`config.mk`:
```
export PLATFORM = asap7
export DESIGN_NAME = lsu_bus_controller
export DESIGN_NICKNAME = d
export VERILOG_FILES = /design/src/rtl/lsu_bus_controller.sv
export SDC_FILE = /design/constraint.sdc
export NUM_CORES = 1
export LEC_CHECK = 0
export ABC_CLOCK_PERIOD_IN_PS = 860
export BUFFER_PORTS_ARGS = -buffer_cell BUFx4_ASAP7_75t_R
export CORE_ASPECT_RATIO = 2
export CORE_UTILIZATION = 25
export CORNER = TC
export DETAILED_ROUTE_END_ITERATION = 7
export PLACE_DENSITY = 0.54
export SLEW_MARGIN = 5
export SYNTH_ARGS = -nofsm -noshare
export SYNTH_HDL_FRONTEND = slang
export SYNTH_SLANG_ARGS = --single-unit
```
`constraint.sdc`:
```
# times in ps, capacitances in fF
create_clock -name CLK -period 860 [get_ports CLK]
set_input_delay 172 -clock CLK [delete_from_list [all_inputs] [get_ports CLK]]
set_output_delay 172 -clock CLK [all_outputs]
set_load 5 [all_outputs]
```
`src/rtl/lsu_bus_controller.sv`:
```
// lsu_bus_controller: MEM-stage load/store sequencer issuing one valid/ready data-bus transaction per access.
// Optional define MISALIGN_TRAP_EN: misaligned H/W accesses are trapped instead of force-aligned.
module lsu_bus_controller #(
   parameter int unsigned TIMEOUT_CYCLES = 16
) (
   input  logic        CLK,
   input  logic        RST,
   input  logic        MemReadM,
   input  logic        MemWriteM,
   input  logic [2:0]  StrobeM,
   input  logic [31:0] AddrM,
   input  logic [31:0] WriteDataM,
   output logic [31:0] ReadDataM,
   output logic        StallM,
   output logic        BusErrM,
   output logic        MisalignM,
   output logic        BusValid,
   output logic        BusWrite,
   output logic [31:0] BusAddr,
   output logic [3:0]  BusByteEn,
   output logic [31:0] BusWData,
   input  logic        BusReady,
   input  logic [31:0] BusRData
);

   // state  | meaning
   // S_IDLE | no access pending; a new MEM-stage request is sampled here
   // S_REQ  | BusValid high, waiting for BusReady or timeout
   // S_DONE | access finished; pipeline released for one cycle

   typedef enum logic [1:0] {
      S_IDLE = 2'd0,
      S_REQ  = 2'd1,
      S_DONE = 2'd2
   } state_t;

   localparam logic [7:0] TMR_LOAD = 8'(TIMEOUT_CYCLES);

   state_t      state;
   state_t      state_nxt;
   logic        req;
   logic        is_byte;
   logic        is_half;
   logic        misaligned;
   logic [1:0]  off;
   logic [3:0]  byte_en;
   logic [31:0] wdata;
   logic        issue;
   logic        complete;
   logic        timeout;
   logic [7:0]  tmr;
   logic        tmr_tc;
   logic [1:0]  ld_off;
   logic        ld_byte;
   logic        ld_half;
   logic        ld_unsigned;
   logic [31:0] ld_shift;
   logic [31:0] ld_ext;

   assign req     = MemReadM | MemWriteM;
   assign is_byte = (StrobeM[1:0] == 2'b00);
   assign is_half = (StrobeM[1:0] == 2'b01);

`ifdef MISALIGN_TRAP_EN
   assign misaligned = (is_half & AddrM[0]) |
                       (~is_byte & ~is_half & (AddrM[1:0] != 2'b00));
   assign off        = AddrM[1:0];
`else
   assign misaligned = 1'b0;
   // Halfwords and words are silently snapped to their natural boundary.
   assign off        = is_byte ? AddrM[1:0] : (is_half ? {AddrM[1], 1'b0} : 2'b00);
`endif

   always_comb begin
      byte_en = 4'b1111;
      wdata   = WriteDataM;
      if (is_byte) begin
         byte_en = 4'b0001 << off;
         wdata   = {4{WriteDataM[7:0]}};
      end else if (is_half) begin
         byte_en = 4'b0011 << off;
         wdata   = {2{WriteDataM[15:0]}};
      end
   end

   assign tmr_tc   = (tmr == 8'd1);
   assign ld_shift = BusRData >> {ld_off, 3'b000};

   always_comb begin
      ld_ext = ld_shift;
      if (ld_byte) begin
         ld_ext = {{24{ld_shift[7] & ~ld_unsigned}}, ld_shift[7:0]};
      end else if (ld_half) begin
         ld_ext = {{16{ld_shift[15] & ~ld_unsigned}}, ld_shift[15:0]};
      end
   end

   always_ff @(posedge CLK or posedge RST) begin
      if (RST) begin
         state <= S_IDLE;
      end else begin
         state <= state_nxt;
      end
   end

   always_comb begin
      state_nxt = state;
      StallM    = 1'b0;
      MisalignM = 1'b0;
      BusValid  = 1'b0;
      issue     = 1'b0;
      complete  = 1'b0;
      timeout   = 1'b0;
      case (state)
         S_IDLE: begin
            if (req) begin
               if (misaligned) begin
                  MisalignM = 1'b1;
               end else begin
                  StallM    = 1'b1;
                  issue     = 1'b1;
                  state_nxt = S_REQ;
               end
            end
         end
         S_REQ: begin
            BusValid = 1'b1;
            StallM   = 1'b1;
            if (BusReady) begin
               complete  = 1'b1;
               state_nxt = S_DONE;
            end else if (tmr_tc) begin
               timeout   = 1'b1;
               state_nxt = S_DONE;
            end
         end
         S_DONE: begin
            state_nxt = S_IDLE;
         end
         default: begin
            state_nxt = S_IDLE;
         end
      endcase
   end

   always_ff @(posedge CLK or posedge RST) begin
      if (RST) begin
         BusWrite    <= 1'b0;
         BusAddr     <= '0;
         BusByteEn   <= '0;
         BusWData    <= '0;
         ReadDataM   <= '0;
         BusErrM     <= 1'b0;
         tmr         <= '0;
         ld_off      <= '0;
         ld_byte     <= 1'b0;
         ld_half     <= 1'b0;
         ld_unsigned <= 1'b0;
      end else begin
         BusErrM <= timeout;
         if (issue) begin
            BusWrite    <= MemWriteM;
            BusAddr     <= {AddrM[31:2], 2'b00};
            BusByteEn   <= byte_en;
            BusWData    <= wdata;
            ld_off      <= off;
            ld_byte     <= is_byte;
            ld_half     <= is_half;
            ld_unsigned <= StrobeM[2];
            tmr         <= TMR_LOAD;
         end else if ((state == S_REQ) && !BusReady && !tmr_tc) begin
            tmr <= tmr - 8'd1;
         end
         if (complete && !BusWrite) begin
            ReadDataM <= ld_ext;
         end else if (timeout) begin
            ReadDataM <= '0;
         end
      end
   end

endmodule

```
# ---- Yosys cells after proc, flatten, opt, wreduce, memory -nomap -nowiden
# Cells that the tools add are included.
dict set report totals {
  register_bits 115
  output_inout_bits 105
  elab_cells 61
}
dict set report op_classes {
  add_sub_neg 1
  eq_ne 5
  shifts 3
  muxes 25
  bitwise_logic 4
  n_reduce_logical 11
}
# op count
set op_table {}
lappend op_table {{32-bit two-way mux} 6}
lappend op_table {{32-bit by 5-bit >> shifter with 32-bit output} 1}
lappend op_table {{8-bit two-way mux} 2}
lappend op_table {{2-bit two-way mux} 5}
lappend op_table {{8-bit by 1-bit == test with 1-bit output, second input constant} 1}
lappend op_table {{1-bit two-way mux} 8}
lappend op_table {{4-bit two-way mux} 2}
lappend op_table {{8-bit by 1-bit subtractor with 8-bit output, second input constant} 1}
lappend op_table {{2-bit by 1-bit == test with 1-bit output, second input constant} 2}
lappend op_table {{2-bit logical NOT} 2}
lappend op_table {{2-bit one-hot mux with 2 select lines} 1}
lappend op_table {{2-bit nonzero test} 2}
lappend op_table {{1-bit by 2-bit left shift with 4-bit output, first input constant} 1}
lappend op_table {{2-bit by 2-bit left shift with 4-bit output, first input constant} 1}
lappend op_table {{1-bit logical AND} 3}
lappend op_table {{1-bit logical NOT} 3}
lappend op_table {{3-bit != test, second input constant} 1}
lappend op_table {{1-bit bitwise AND} 2}
lappend op_table {{2-bit != test, second input constant} 1}
lappend op_table {{1-bit one-hot mux with 2 select lines} 1}
lappend op_table {{2-bit AND reduction} 1}
lappend op_table {{1-bit inverter} 1}
lappend op_table {{1-bit OR} 1}

# ---- Longest topological paths before layout
# Gate-level depths: netlist of the first run.
dict set report depth {
  ltp_word 6
  mapped_depth 7
}

# ---- Worst setup path after synthesis of the first run
# Ideal clock, no wire load.
dict set report synth_timing {
  kind {input -> output}
  from {input MemWriteM}
  to {output StallM}
  arrival_ps 294.0
  required_ps 688.0
  slack_ps 394.0
  stages 4
  path_cell_list {OA21x2 -> BUFx2 -> BUFx2 -> OR2x2}
}
dict set report synth_via {
  elab_chain_len 3
}
# item line
set synth_lines {}
lappend synth_lines {{from (decl)} 9} ;# input logic MemWriteM,
lappend synth_lines {{1-bit OR} 60} ;# assign req = MemReadM | MemWriteM;
lappend synth_lines {{1-bit two-way mux} 116} ;# if (req) begin
lappend synth_lines {{1-bit one-hot mux with 2 select lines} 114} ;# case (state)
lappend synth_lines {{to (decl)} 14} ;# output logic StallM,
# Every way passes these cells.

# ---- Worst setup path after layout of the first run
dict set report layout_timing {
  from {register ld_off[0]}
  to {register ReadDataM[31]}
}
dict set report layout_via {
  elab_chain_len 5
  word_cells_on_any_way 6
  classes_between {1 x shift; 3 x mux; 2 x bitwise}
}
# item line
set layout_lines {}
lappend layout_lines {{from (decl)} 53} ;# logic [1:0] ld_off;
lappend layout_lines {{from (signal assigned)} 155} ;# ld_off <= '0;
lappend layout_lines {{from (signal assigned)} 166} ;# ld_off <= off;
lappend layout_lines {{32-bit by 5-bit >> shifter with 32-bit output (*)} 87} ;# assign ld_shift = BusRData >> {ld_off, 3'b000};
lappend layout_lines {{1-bit bitwise AND} 94} ;# ld_ext = {{16{ld_shift[15] & ~ld_unsigned}}, ld_shift[15:0]};
lappend layout_lines {{32-bit two-way mux} 93} ;# end else if (ld_half) begin
lappend layout_lines {{32-bit two-way mux (*)} 91} ;# if (ld_byte) begin
lappend layout_lines {{32-bit two-way mux (*)} 174} ;# if (complete && !BusWrite) begin
lappend layout_lines {{to (signal assigned)} 175} ;# ReadDataM <= ld_ext;
lappend layout_lines {{to (decl)} 13} ;# output logic [31:0] ReadDataM,
# Every way passes the cells marked *; elsewhere a longest branch is shown, timed or not.
# A chain may end at the register's enable or synchronous reset.

==> results of run 1 <==
## worst max-delay path, delay by kind of cell, from the launching register on
kind / cells / cell delay [ps]
AO/OA/AOI/OAI: 3 / 145
buffers and inverters: 1 / 128
AND/OR/NAND/NOR: 1 / 27
flip-flops: 1 / 127
## power by group through the flow
stage	clock network (mW)	registers [mW]	logic [mW]
after CTS	0.239	0.301	0.589
final	0.236	0.300	0.583
after floorplan	0	0.290	0.437
after global routing	0.245	0.305	0.610
after global placement	0	0.303	0.587
after detailed placement	0	0.303	0.587
## Yosys cell counts, types with 2 or more instances
cell type,instances
INVx1,120
DFFASRHQNx1,115
AO21x1,73
OA21x2,53
OR2x2,47
AND2x2,42
BUFx2,31
AO22x2,24
NAND2x1,20
OA211x2,16
AOI21x1,12
OR3x1,10
AO222x2,8
AND3x1,7
AO22x1,7
BUFx6f,6
AND2x4,4
OAI22x1,4
AND4x1,3
NOR2x1,3
OAI21x1,3
XNOR2x2,3
AO211x2,2
AO32x1,2
BUFx3,2
XOR2x2,2
## path summary, 6_finish.rpt
path	end	slack, ps	cells past startpoint
setup / recovery	ReadDataM[31]$_DFFE_PP0P_	401	5
hold reg to reg	BusByteEn[0]$_DFFE_PP0P_	58	1
min in group asynchronous	BusAddr[13]$_DFFE_PP0P_	124	2
hold / removal	BusByteEn[0]$_DFFE_PP0P_	58	1
setup reg to reg	ReadDataM[31]$_DFFE_PP0P_	401	5
max in group asynchronous	BusErrM$_DFF_PP0_	530	3
## metal layers
metal	track usage [%]	part of all wire, %	vias up
M1	-	-	2539
M5	2.79	4.5	4
M6	0	0	4
M3	14.2	50	351
M2	14.3	37	3739
M7	0	0	-
M4	3.01	9.0	99
## registers in the layout, indices dropped and copies added (netlist names)
register,cells
BusAddr,30
BusByteEn,4
BusErrM,1
BusWData,32
BusWrite,1
ReadDataM,32
ld_byte,1
ld_half,1
ld_off,2
ld_unsigned,1
state,2
tmr,8
## cell usage in the layout (no fill, tap or decap), types with 7 or more instances in the layout
| cell | instances |
|---|---|
| OA21x2 | 53 |
| AO22x1 | 7 |
| OR3x1 | 10 |
| AND2x2 | 42 |
| OA211x2 | 16 |
| BUFx16f | 16 |
| BUFx4 | 205 |
| AO21x1 | 73 |
| OR2x2 | 47 |
| AOI21x1 | 12 |
| TIEHIx1 | 115 |
| AO222x2 | 8 |
| AO22x2 | 24 |
| DFFASRHQNx1 | 115 |
| NAND2x1 | 20 |
| AND3x1 | 7 |
| INVx1 | 119 |
## per-stage QoR
stage | instances | util, % | area [µm²] | hold WS, ps | total power [mW]
detailed placement | 1109 | 33.4 | 117 | 58.1 | 0.891
global placement | 1109 | 33.4 | 117 | 57.4 | 0.890
floorplan | 744 | - | 93.9 | 55.3 | 0.727
CTS | 1141 | 35.4 | 124 | 57.9 | 1.13
finish | 1141 | 35.4 | 124 | 57.5 | 1.12
global route | 1141 | 35.4 | 124 | 58.7 | 1.16
## final cells by class
class / instances / area [µm²] / share of cell area [%]
flip-flops and latches: 115 / 43.6 / 35.0
repair buffers: 208 / 21.2 / 17.0
well taps: 196 / 5.72 / 4.59
clock inverters: 13 / 1.22 / 0.984
tie cells: 118 / 5.16 / 4.15
multi-input cells: 351 / 36.5 / 29.3
inverters: 121 / 5.34 / 4.29
clock buffers: 19 / 5.72 / 4.59
## cells by family after synthesis
logic type,after synthesis
xor+xnor,5
buf+inv,160
other cells,2
flops,115
simple gates,142
compound gates,204
==> results.yml, run 1 <==
status:
  outcome: "complete, no violations"
placement:
  io_buffers: 205
  dp_slack_ps: 407
  gp_congestion: 0.554
  dp_hpwl_um: 1890
grt:
  grt_overflow: 0
  grt_pass1_vias: 6292
  track_usage_pct: 6.99
  grt_max_degree: 81
  grt_pass1_wl_um: 3690
pwr:
  switching_power_uw: 435
  power.internal_uw: 684
  power_density_nw_per_um2: 8990
  clock_power_share_pct: 21.0
  switching_share_pct: 38.9
  p_leak_nw: 93.8
  combPwrFrac_pct: 52.1
  p_seq_share_pct: 26.8
  ir_drop_v: 0.00186
critical_path:
  critPathLaunch: "ld_off[0]$_DFFE_PP0P_"
  crit_fanout: 29
  path_cells: "INVx1 -> AO211x2 -> AND3x1 -> OA21x2 -> AO22x2"
  path_class: "reg2reg"
  crit_path_max_incr_delay_ps: 128
  end_kind: "register"
  critPathArrivalTime_ps: 515
  crit_required_ps: 917
  crit_path_start_kind: "register"
  critPathSlowestCell: "INVx1"
  critical_path.reg2reg.startpoint: "ld_off[0]$_DFFE_PP0P_"
yosys:
  yosys.area.top_type: "DFFASRHQNx1"
  synth_compound_area_share_pct: 25.4
  yosys_warnings: 1
  synth_comb_area_leader: "compound AO/OA/AOI/OAI gates"
  synth_top_area_share_pct: 49.1
  synthAdderAreaFrac_pct: 0
  ys_seq_area_share_pct: 49.1
  synth-simple-area-share_pct: 14.8
  postSynthCellCount: 628
  synth_seq_cells: 115
  ys_types: 35
  avgSynthCellArea_um2: 0.141
  ys.flop_type: "DFFASRHQNx1"
  async_flop_share_pct: 100
  syn_area_um2: 88.8
  synth_area_leaders: "DFFASRHQNx1 (49%), AO21x1 (7.2%), OA21x2 (6.1%), INVx1 (5.9%), OR2x2 (4.6%)"
  synth-xor-area-share_pct: 0.903
drt:
  drc: 0
  ant_nets: 0
  wl_per_cell_um: 2.17
  m3_length_um: 1230
  first_pass_iters: 4
  drt_iter0_markers: 125
  dr_wl_m4_um: 224
  wl_m2_um: 910
  wirelength_um: 2480
  num_vias: 6736
  routed_via_density: 5.90
sta:
  max_freq_mhz: 2180
  clock-skew-final_ps: 5.78
  drv_slew: 0
  setup_viol: 0
  finalCritPeriodShare_pct: 53.4
  hold_violations: 0
  rsz0062_at_grt: "false"
  period_minus_slack_ps: 459
  tightestPinTransition_ps: 263
  final.setup.tns_ps: 0
  relSlewSlack_pct: 17.9
  setup_ws_ps: 401
run:
  maxCapViolCount: 0
clock_network:
  cts-hold-fix-buffers: 0
  clock_latency_ps: 78
  clock_path_buffers: 2
  ctsResizeCount: 0
  numCtsBuffers: 17
  post-cts-setup-buffer-count: 0
  cts_htree_levels: 4
  cts_tree: "done"
  clock_sinks: 115
  cts-root-buf: "BUFx8"
  clkTransAtPathRegs_ps: 12
floorplan:
  rows: 98
  pin_count: 209
  die-area_um2: 439
  fp.coreArea_um2: 351
  start_util_pct: 25.3
  die_h_um: 28.7
  die_w_um: 15.3
final_layout:
  nets: 1036
  drive_gt1_share_pct: 47.3
  area_growth_pct: 40.1
  num_antenna_cells: 0
  fillers: 1688
hold_path:
  hold_path_class: "reg2reg"
  min_from: "BusByteEn[0]$_DFFE_PP0P_"
No activity file was read; power rests on OpenSTA's default activity.
==> run 2: changes to the inputs <==
--- a/config.mk
+++ b/config.mk
@@ -5,13 +5,13 @@
 export SDC_FILE = /design/constraint.sdc
 export NUM_CORES = 1
 export LEC_CHECK = 0
-export ABC_CLOCK_PERIOD_IN_PS = 860
+export ABC_CLOCK_PERIOD_IN_PS = 420
 export BUFFER_PORTS_ARGS = -buffer_cell BUFx4_ASAP7_75t_R
 export CORE_ASPECT_RATIO = 2
 export CORE_UTILIZATION = 25
 export CORNER = TC
 export DETAILED_ROUTE_END_ITERATION = 7
-export PLACE_DENSITY = 0.54
+export PLACE_DENSITY = 0.56
 export SLEW_MARGIN = 5
 export SYNTH_ARGS = -nofsm -noshare
 export SYNTH_HDL_FRONTEND = slang
==> constraint.sdc (replaced) <==
# times in ps, capacitances in fF
create_clock -name CLK -period 420 [get_ports CLK]
set_input_delay 84 -clock CLK [delete_from_list [all_inputs] [get_ports CLK]]
set_output_delay 84 -clock CLK [all_outputs]
set_load 5 [all_outputs]
==> run 2 against run 1 <==
  * Global-route usage increased by 0.069 points
  * First-iteration DRC count rose by 18%
  * Worst setup slack got worse by 370 ps
  * Critical endpoint is now StallM
  * Routed wire length increased by 1.3%
  * Sequential share of layout area fell by 0.27 points
==> results.yml, run 2 (same netlist as run 1, synthesis figures left out) <==
pwr:
  combPwrFrac_pct: 52.7
  clock_power_share_pct: 21.3
  power.total_mw: 2.31
  ir_drop_v: 0.00428
  switching_share_pct: 38.4
  p_leak_nw: 95.3
  power_density_nw_per_um2: 18400
  switching_power_uw: 885
  power.internal_mw: 1.42
  p_seq_share_pct: 26.0
floorplan:
  pin_count: 209
  die_w_um: 15.3
  start_util_pct: 25.3
  die_h_um: 28.7
  fp.coreArea_um2: 351
  rows: 98
  die-area_um2: 439
drt:
  m3_length_um: 1190
  drt_iter0_markers: 148
  dr_wl_m4_um: 288
  wirelength_um: 2510
  wl_m2_um: 892
  num_vias: 6794
  routed_via_density: 5.92
  wl_per_cell_um: 2.19
  first_pass_iters: 4
  ant_nets: 0
  drc: 0
clock_network:
  cts_tree: "done"
  cts-root-buf: "BUFx8"
  post-cts-setup-buffer-count: 0
  cts_htree_levels: 4
  clock_latency_ps: 78
  clkTransAtPathRegs_ps: 12
  numCtsBuffers: 17
  ctsResizeCount: 0
  clock_sinks: 115
  cts-hold-fix-buffers: 0
  clock_path_buffers: 2
placement:
  dp.cells: 1116
  io_buffers: 205
  gp_congestion: 0.573
  dp_hpwl_um: 1960
  dp_slack_ps: 107
final_layout:
  num_antenna_cells: 0
  drive_gt1_share_pct: 47.7
  area_growth_pct: 41.2
  layout_commonest_cell: "BUFx4"
  largest_registers: "BusWData: 32 flops, ReadDataM: 32 flops, BusAddr: 30 flops"
  nets: 1043
  final_cell_mix: "BUFx4 (205), INVx1 (119), DFFASRHQNx1 (115), TIEHIx1 (115), AO21x1 (73)"
  final-instance-count-excl-fill: 1148
status:
  outcome: "complete, no violations"
sta:
  holdWs_ps: 32.5
  drv_slew: 0
  finalCritPeriodShare_pct: 92.7
  rsz0062_at_grt: "false"
  hold_violations: 0
  relSlewSlack_pct: 52.2
  setup_ws_ps: 30.7
  final.setup.tns_ps: 0
  setup_viol: 0
  period_minus_slack_ps: 389
  clock-skew-final_ps: 6.28
  tightestPinTransition_ps: 153
  max_freq_mhz: 2570
critical_path:
  critPathArrivalTime_ps: 305
  crit_path_start_kind: "register"
  crit_family: "flip-flops"
  crit_required_ps: 336
  path_class: "reg2out"
  crit_buf_inv: 1
  path_cells: "AND2x2 -> OA21x2 -> OR2x2 -> BUFx4"
  critPathSlowestCell: "DFFASRHQNx1"
  end_kind: "output port"
  crit_path_max_incr_delay_ps: 77
  crit_fanout: 22
grt:
  grt_pass1_wl_um: 3740
  grt_max_degree: 69
  grt_pass1_vias: 6485
  track_usage_pct: 7.06
  grt_overflow: 0
hold_path:
  hold_path_class: "in2async"
run:
  maxCapViolCount: 0
-- run 2: cell count changes in the layout (fill, tap and decap cells not counted), sizes merged --
cell | previous run | this run
BUF | 227 | 237
INV | 134 | 131
-- run 2: final cells by class --
| cell class | instances | area [µm²] |
|---|---|---|
| sequential | 115 | 43.6 |
| tie | 118 | 5.16 |
| timing repair buffer | 215 | 22.0 |
| clock buffer | 22 | 6.27 |
| tap | 196 | 5.72 |
| fill | 1701 | 226 |
| clock inverter | 10 | 0.846 |
| multi-input combinational | 351 | 36.5 |
| inverter | 121 | 5.34 |
-- run 2: power by group through the flow --
stage / Clock, mW / Sequential [mW] / Combinational, mW
final: 0.492 / 0.600 / 1.22
after global routing: 0.512 / 0.608 / 1.27
after CTS: 0.500 / 0.601 / 1.23
after detailed placement: 0 / 0.606 / 1.22
after global placement: 0 / 0.604 / 1.22
after floorplan: 0 / 0.594 / 0.894
-- run 2: metrics by stage --
stage | area, µm² | utilization [%]
floorplan | 93.9 | -
global placement | 118 | 33.6
detailed placement | 118 | 33.6
CTS | 125 | 35.7
global route | 125 | 35.7
finish | 125 | 35.7
-- run 2: final timing paths --
check,slack (ps),endpoint,cells past startpoint,from
setup / recovery,31,StallM,4,state[1]$_DFFE_PP0P_
hold / removal,33,BusAddr[18]$_DFFE_PP0P_,2,RST
setup reg to reg,113,ReadDataM[31]$_DFFE_PP0P_,6,ld_off[1]$_DFFE_PP0P_
hold reg to reg,57,BusByteEn[2]$_DFFE_PP0P_,1,BusByteEn[2]$_DFFE_PP0P_
max in group asynchronous,283,BusWData[23]$_DFFE_PP0P_,3,RST
min in group CLK,41,BusWrite$_DFFE_PP0P_,2,MemWriteM
-- run 2: metal layers --
metal	vias up	track usage (%)
M1	2553	-
M2	3685	14.6
M3	436	13.7
M4	104	3.31
M5	8	3.23
M6	8	0
M7	-	0
==> run 3: changes to the inputs <==
--- a/config.mk
+++ b/config.mk
@@ -11,7 +11,6 @@
 export CORE_UTILIZATION = 25
 export CORNER = TC
 export DETAILED_ROUTE_END_ITERATION = 7
-export PLACE_DENSITY = 0.56
 export SLEW_MARGIN = 5
 export SYNTH_ARGS = -nofsm -noshare
 export SYNTH_HDL_FRONTEND = slang
==> run 3 against run 2 <==
  * Power rose by 0.52%
  * Maximum frequency is 4.3% lower
  * Worst hold slack gained 8.3 ps
  * Critical endpoint unchanged
  * Largest power group unchanged
==> results.yml, run 3 (same netlist as run 1, synthesis figures left out) <==
final_layout:
  final_cell_mix: "BUFx4 (205), INVx1 (119), DFFASRHQNx1 (115), TIEHIx1 (115), AO21x1 (73)"
  area_growth_pct: 41.3
  nets: 1042
  layout_commonest_cell: "BUFx4"
  drive_gt1_share_pct: 47.6
  final_util_pct: 35.7
  fillers: 1705
  num_antenna_cells: 0
  largest_registers: "BusWData: 32 flops, ReadDataM: 32 flops, BusAddr: 30 flops"
drt:
  drc: 0
  num_vias: 6869
  first_pass_iters: 4
  drt_iter0_markers: 163
  m3_length_um: 1160
  wl_per_cell_um: 2.18
  wl_m2_um: 912
  ant_nets: 0
  routed_via_density: 5.99
  wirelength_um: 2510
  dr_wl_m4_um: 277
floorplan:
  rows: 98
  start_util_pct: 25.3
  die-area_um2: 439
  fp.coreArea_um2: 351
  pin_count: 209
  die_w_um: 15.3
  die_h_um: 28.7
sta:
  max_freq_mhz: 2460
  hold_violations: 0
  relSlewSlack_pct: 47.0
  setup_viol: 0
  drv_slew: 0
  rsz0062_at_grt: "false"
  clock-skew-final_ps: 6.20
  final.setup.tns_ps: 0
  period_minus_slack_ps: 407
  finalCritPeriodShare_pct: 96.8
  tightestPinTransition_ps: 170
grt:
  grt_overflow: 0
  grt_pass1_wl_um: 3750
  track_usage_pct: 7.05
  grt_pass1_vias: 6486
  grt_max_degree: 54
clock_network:
  clock_latency_ps: 78
  numCtsBuffers: 17
  clkTransAtPathRegs_ps: 12
  cts-root-buf: "BUFx8"
  clock_path_buffers: 2
  clock_sinks: 115
  ctsResizeCount: 0
  post-cts-setup-buffer-count: 0
  cts-hold-fix-buffers: 0
  cts_tree: "done"
  cts_htree_levels: 4
critical_path:
  crit_required_ps: 336
  path_class: "reg2out"
  critPathLaunch: "state[1]$_DFFE_PP0P_"
  crit_fanout: 29
  end_kind: "output port"
  critPathArrivalTime_ps: 323
  critical_path.reg2reg.startpoint: "state[0]$_DFFE_PP0P_"
  crit_path_start_kind: "register"
placement:
  gp_congestion: 0.575
  dp_hpwl_um: 1960
  io_buffers: 205
run:
  maxCapViolCount: 0
pwr:
  p_leak_nw: 95.4
  power_density_nw_per_um2: 18500
  ir_drop_v: 0.00397
status:
  outcome: "complete, no violations"
hold_path:
  hold_path_class: "in2reg"
  min_from: "MemWriteM"
==> run 3: cell types whose count changed in the layout (fill, tap and decap cells not counted), sizes merged <==
| cell | delta |
|---|---|
| INV | -1 |
==> run 3: layout make-up <==
| cell class | instances | area, µm² | area share (%) |
|---|---|---|---|
| timing repair buffer | 214 | 21.9 | 17.5 |
| inverter | 121 | 5.34 | 4.25 |
| tap | 196 | 5.72 | 4.55 |
| clock buffer | 23 | 6.47 | 5.16 |
| tie | 118 | 5.16 | 4.11 |
| multi-input combinational | 351 | 36.5 | 29.1 |
| sequential | 115 | 43.6 | 34.7 |
| clock inverter | 9 | 0.787 | 0.627 |
==> run 3: routing by layer <==
metal,up-vias,track usage [%]
M7,-,0
M4,115,3.08
M2,3782,14.6
M3,417,13.5
M6,2,0
M1,2551,-
M5,2,3.64
==> run 3: where the power goes <==
group / internal (mW) / switching [mW]
Clock: 0.333 / 0.169
Combinational: 0.568 / 0.648
Sequential: 0.531 / 0.0713
==> run 3: metrics by stage <==
stage | worst slack, ps | area (µm²) | total power [mW] | hold slack, ps | std cells
3_3_place_gp | 93.4 | 118 | 1.83 | 57.5 | 1115
3_5_place_dp | 93.0 | 118 | 1.83 | 57.4 | 1115
4_1_cts | 10.1 | 126 | 2.34 | 36.5 | 1147
5_1_grt | 4.87 | 126 | 2.40 | 37.5 | 1147
2_1_floorplan | 28.3 | 93.9 | 1.49 | 55.3 | 744
6_report | 13.4 | 126 | 2.32 | 40.9 | 1147
==> run 3: worst max-delay path, cell delays in order (launching register included) <==
cell and delay, ps:
DFFASRHQNx1 77, AND2x2 31, OA21x2 63, OR2x2 42
BUFx4 29
==> run 3: path summary, 6_finish.rpt <==
| kind | end | slack (ps) | cells after the start |
|---|---|---|---|
| max in group asynchronous | ld_off[0]$_DFFE_PP0P_ | 260 | 3 |
| max | StallM | 13 | 4 |
| min reg2reg | BusWData[18]$_DFFE_PP0P_ | 58 | 1 |
| max reg2reg | ReadDataM[7]$_DFFE_PP0P_ | 104 | 5 |
| min in group asynchronous | BusAddr[18]$_DFFE_PP0P_ | 47 | 2 |
| min | BusWrite$_DFFE_PP0P_ | 41 | 2 |
